## src/rtl/serial_add_pkg.sv

```systemverilog
// Shared types and helpers for the bit-serial adder controller.
package serial_add_pkg;

   typedef enum logic [1:0] {
      IDLE = 2'd0,
      RUN  = 2'd1,
      DONE = 2'd2
   } state_t;

   localparam int WIDTH_DEFAULT = 8;

   // Bit counter only has to reach WIDTH-1.
   function automatic int cnt_width(input int w);
      return $clog2(w);
   endfunction

endpackage

```

## src/rtl/fa_cell.sv

```systemverilog
// Combinational 1-bit full add made of two half-add stages and an OR.
module fa_cell (
   input  logic a,
   input  logic b,
   input  logic c,
   output logic s,
   output logic co
);

   logic h1_s;
   logic h1_c;
   logic h2_c;

   // First half-add on the operands, second half-add folds in the carry.
   always_comb begin
      h1_s = a ^ b;
      h1_c = a & b;
      s    = h1_s ^ c;
      h2_c = h1_s & c;
      co   = h1_c | h2_c;
   end

endmodule

```

## src/rtl/serial_add_ctrl.sv

```systemverilog
// Bit-serial adder controller: one full-add cell, LSB first, WIDTH cycles per add.
//
// state | meaning
// IDLE  | waiting for operands, in_ready high, last result held
// RUN   | one operand bit added per cycle, LSB first
// DONE  | result presented with out_valid, held until out_ready
module serial_add_ctrl
   import serial_add_pkg::*;
#(
   parameter int WIDTH = WIDTH_DEFAULT
) (
   input  logic             clk,
   input  logic             rst_n,
   input  logic             in_valid,
   output logic             in_ready,
   input  logic [WIDTH-1:0] a,
   input  logic [WIDTH-1:0] b,
   input  logic             cin,
   output logic             out_valid,
   input  logic             out_ready,
   output logic [WIDTH-1:0] sum,
   output logic             cout,
   output logic             ovf
);

   localparam int CNT_W = cnt_width(WIDTH);
   localparam logic [CNT_W-1:0] CNT_LAST = CNT_W'(WIDTH - 1);
   localparam logic [CNT_W-1:0] CNT_MSB  = CNT_W'(WIDTH - 2);

   state_t           state;
   state_t           state_nx;
   logic [WIDTH-1:0] sh_a;
   logic [WIDTH-1:0] sh_b;
   logic             carry;
   logic             c_msb_in;
   logic [CNT_W-1:0] bit_cnt;
   logic             cell_s;
   logic             cell_co;
   logic             last_bit;

   assign last_bit = (bit_cnt == CNT_LAST);

   fa_cell u_fa_cell (
      .a  (sh_a[0]),
      .b  (sh_b[0]),
      .c  (carry),
      .s  (cell_s),
      .co (cell_co)
   );

   // State register; out_valid is registered from the next-state decode.
   always_ff @(posedge clk or negedge rst_n) begin
      if (!rst_n) begin
         state     <= IDLE;
         out_valid <= 1'b0;
      end else begin
         state     <= state_nx;
         out_valid <= (state_nx == DONE);
      end
   end

   // Next-state and handshake decode.
   always_comb begin
      state_nx = state;
      in_ready = 1'b0;
      case (state)
         IDLE: begin
            in_ready = 1'b1;
            if (in_valid) state_nx = RUN;
         end
         RUN:  if (last_bit) state_nx = DONE;
         DONE: if (out_ready) state_nx = IDLE;
         default: state_nx = IDLE;
      endcase
   end

   // Operand shifters, carry, bit counter and result registers.
   always_ff @(posedge clk or negedge rst_n) begin
      if (!rst_n) begin
         sh_a     <= '0;
         sh_b     <= '0;
         carry    <= 1'b0;
         c_msb_in <= 1'b0;
         bit_cnt  <= '0;
         sum      <= '0;
         cout     <= 1'b0;
         ovf      <= 1'b0;
      end else begin
         case (state)
            IDLE: begin
               if (in_valid) begin
                  sh_a    <= a;
                  sh_b    <= b;
                  carry   <= cin;
                  bit_cnt <= '0;
               end
            end
            RUN: begin
               sum   <= {cell_s, sum[WIDTH-1:1]};
               carry <= cell_co;
               sh_a  <= sh_a >> 1;
               sh_b  <= sh_b >> 1;
               if (bit_cnt == CNT_MSB) c_msb_in <= cell_co;
               if (last_bit) begin
                  cout    <= cell_co;
                  ovf     <= cell_co ^ c_msb_in;
                  // Park the counter rather than letting it wrap.
                  bit_cnt <= '0;
               end else begin
                  bit_cnt <= bit_cnt + CNT_W'(1);
               end
            end
            default: ;
         endcase
      end
   end

endmodule

```

## config.mk

```make
export PLATFORM = ihp-sg13g2
export DESIGN_NAME = serial_add_ctrl
export DESIGN_NICKNAME = d
export VERILOG_FILES = /design/src/rtl/serial_add_pkg.sv /design/src/rtl/fa_cell.sv /design/src/rtl/serial_add_ctrl.sv
export SDC_FILE = /design/constraint.sdc
export NUM_CORES = 1
export LEC_CHECK = 0
export ABC_AREA = 1
export BUFFER_PORTS_ARGS = -buffer_cell sg13g2_buf_4
export CORE_MARGIN = 20
export CORE_UTILIZATION = 53
export CTS_BUF_LIST = sg13g2_buf_4 sg13g2_buf_8
export CTS_CLUSTER_DIAMETER = 30
export DETAILED_ROUTE_END_ITERATION = 7
export PLACE_DENSITY = 0.8
export SYNTH_ARGS = -nofsm -noshare
export SYNTH_HDL_FRONTEND = slang
export SYNTH_SLANG_ARGS = --single-unit
```

## constraint.sdc

```tcl
create_clock -name clk -period 1.03 [get_ports clk]
set_input_delay 0.309 -clock clk [delete_from_list [all_inputs] [get_ports clk]]
set_output_delay 0.309 -clock clk [all_outputs]
set_load 0.03 [all_outputs]
```

==> flow_metrics.tcl <==
set metrics [dict create \
    status "finished clean" \
    final_design_area_no_fill_mm2 0.00351 \
    cts_inserted_buffers 9 \
    die_height_um 111 \
    maxCapViolCount 0 \
    syn_nets 188 \
    hpwl_um 4010 \
    final_common_cell "buf_4" \
    clock-root-buffer "buf_4" \
    drc_errors 0 \
    setup-tns-final_ps 0 \
    grt_use_total 0.0640 \
    via_per_inst 5.70 \
    initial_core_util 0.557 \
    wirelength_um 5200 \
    crit_type "reg2out" \
    drv_fanout 0 \
    cp.arrival_ps 670 \
    overflow 0 \
    ant_nets 0 \
    tritoncts "done" \
    period_minus_slack_ps 975 \
    fillCellCount 222 \
    n_antenna_cell 0 \
    clockBufferDepth 2 \
    wl_metal2_um 2970 \
    syn_area_mm2 0.00269 \
    setup_violations 0 \
    min_path_type "in2reg" \
    p_leak_nw 108 \
    hold_buffers 0 \
    fin_cells 231 \
    fp.dieW_um 111 \
    final_cell_mix "buf_4, o21ai_1, dfrbpq_1" \
    rows 18 \
    synth_seq_area_share 0.600 \
    period_share 0.947 \
    cp-start-kind "flop" \
    io_pins 33 \
    syn_avg_cell_area_um2 16.1 \
    rsz0062_at_grt "false" \
    max_slew_margin 0.908 \
    synth.distinct_cells 18 \
    grt_pass1_vias 1370 \
    areaGrowthSynthToFinish_pct 30.3 \
    max_clock_freq_mhz 1030 \
    cp.required_ps 720 \
    nets 247 \
    dpl_cell_area_mm2 0.00332 \
    clkTransAtPathRegs_ps 40 \
    tapCellCount 0 \
    clkLatencyLatePin_ps 220 \
    port_buffers 32 \
    htreeDepth 3 \
    dieArea_mm2 0.0124 \
    detail_route.first_pass.iterations 4 \
    clkSinkCount 33 \
    post_drt_wl_per_cell_um 22.5 \
    path_max_fanout 5 \
    layout_setup_ws_ps 55.0 \
    route.metal3.wl_um 2150 \
    antenna_found_initial 0 \
    crit_path_end_kind "primary output" \
    coreArea_mm2 0.00483 \
    netlist_instances 167 \
    place_inst 215 \
    max-vdd-ir-drop_uv 24700 \
    synth-seq-cells 33 \
    finalHoldViolations 0 \
    vias 1317 \
    yosysWarningCount 1 \
    grt_max_degree 9 \
    skew_ps 5.83 \
    wl_metal4_um 87 \
    grt_pass1_wl_um 8540 \
    dpl_worst_slack_ps 3.56 \
    layout-drive-gt1-share 0.234 \
    utilization 0.726 \
    drtIter0Drc 61 \
    worst_pin_slew_ps 230 \
    power_density_mw_per_mm2 1530 \
    place.gp.congestion 0.515 \
    drv_slew 0 \
]
what timing repair did:
action | in CTS | in global routing
endpoints found under the setup margin | 1 | 15
resized for setup | 2 | 3
pin swaps | 1 | 1
setup buffers | 0 | 1
hold endpoints to repair | 0 | 0
per-layer routing:
layer   GRT usage  part of all wire
Metal5          0                 0
Metal4          0             0.017
Metal3     0.0917              0.41
Metal2      0.176              0.57
stage by stage:
step	total power (W)	hold slack [ps]
CTS	0.00535	256
global route	0.00567	244
finish	0.00536	260
global placement	0.00456	278
detailed placement	0.00466	289
floorplan	0.00390	269
worst max-delay path: stages (launching register included):
cell,delay [ps]
dfrbpq_1,220
nor2_2,110
buf_8,110
where the power goes:
part | internal, W | switching [W]
sequential | 0.00260 | 0.000243
clock | 0.000340 | 0.000319
combinational | 0.000796 | 0.00107
total | 0.00373 | 0.00163
cell type report:
class / instances / area [um2] / share of cell area
clock buffer: 9 / 131 / 0.0372
clock inverter: 7 / 38.1 / 0.0109
inverter: 18 / 102 / 0.0289
multi-input combinational: 109 / 924 / 0.263
sequential: 33 / 1620 / 0.460
timing repair buffer: 55 / 700 / 0.199
path summary, 6_finish.rpt:
kind                                start        end  slack, ps  depth (start not counted)
worst max register to register  out_valid     sum[6]         80                          6
worst min register to register    sh_a[6]    sh_a[6]        300                          2
worst min-delay path            out_ready  out_valid        260                          2
min in group asynchronous           rst_n   state[0]        290                          1
max in group asynchronous           rst_n        ovf        440                          2
worst max-delay path             state[0]   in_ready         60                          2
cells by family after synthesis:
group	count (synthesis)	share of synthesized area
simple gates	59	0.167
compound gates	48	0.162
flops	33	0.600
buf+inv	25	0.0586
xor+xnor	1	0.00539
mux	1	0.00673
synthesized netlist by cell type (all sizes together):
| cell | instances | area (um2) |
|---|---|---|
| nor2 | 25 | 181 |
| a21oi | 11 | 99.8 |
| a22oi | 1 | 10.8 |
| nand2 | 26 | 192 |
| nand2b | 1 | 9.07 |
| nor3 | 2 | 18.1 |
| inv | 18 | 102 |
| nand3 | 3 | 27.2 |
| mux2 | 1 | 18.1 |
| nor4 | 1 | 10.9 |
| xnor2 | 1 | 14.5 |
| dfrbpq | 33 | 1620 |
| buf | 7 | 56.2 |
| nand4 | 1 | 10.9 |
| o21ai | 36 | 327 |
registers in the layout (all words and copies together), names as in the netlist:
signal and cells:
sh_a 8, sh_b 8, sum 8, bit_cnt 3, c_msb_in 1, carry 1
cout 1, out_valid 1, ovf 1, state 1
No activity file was read; power rests on OpenSTA's default activity.
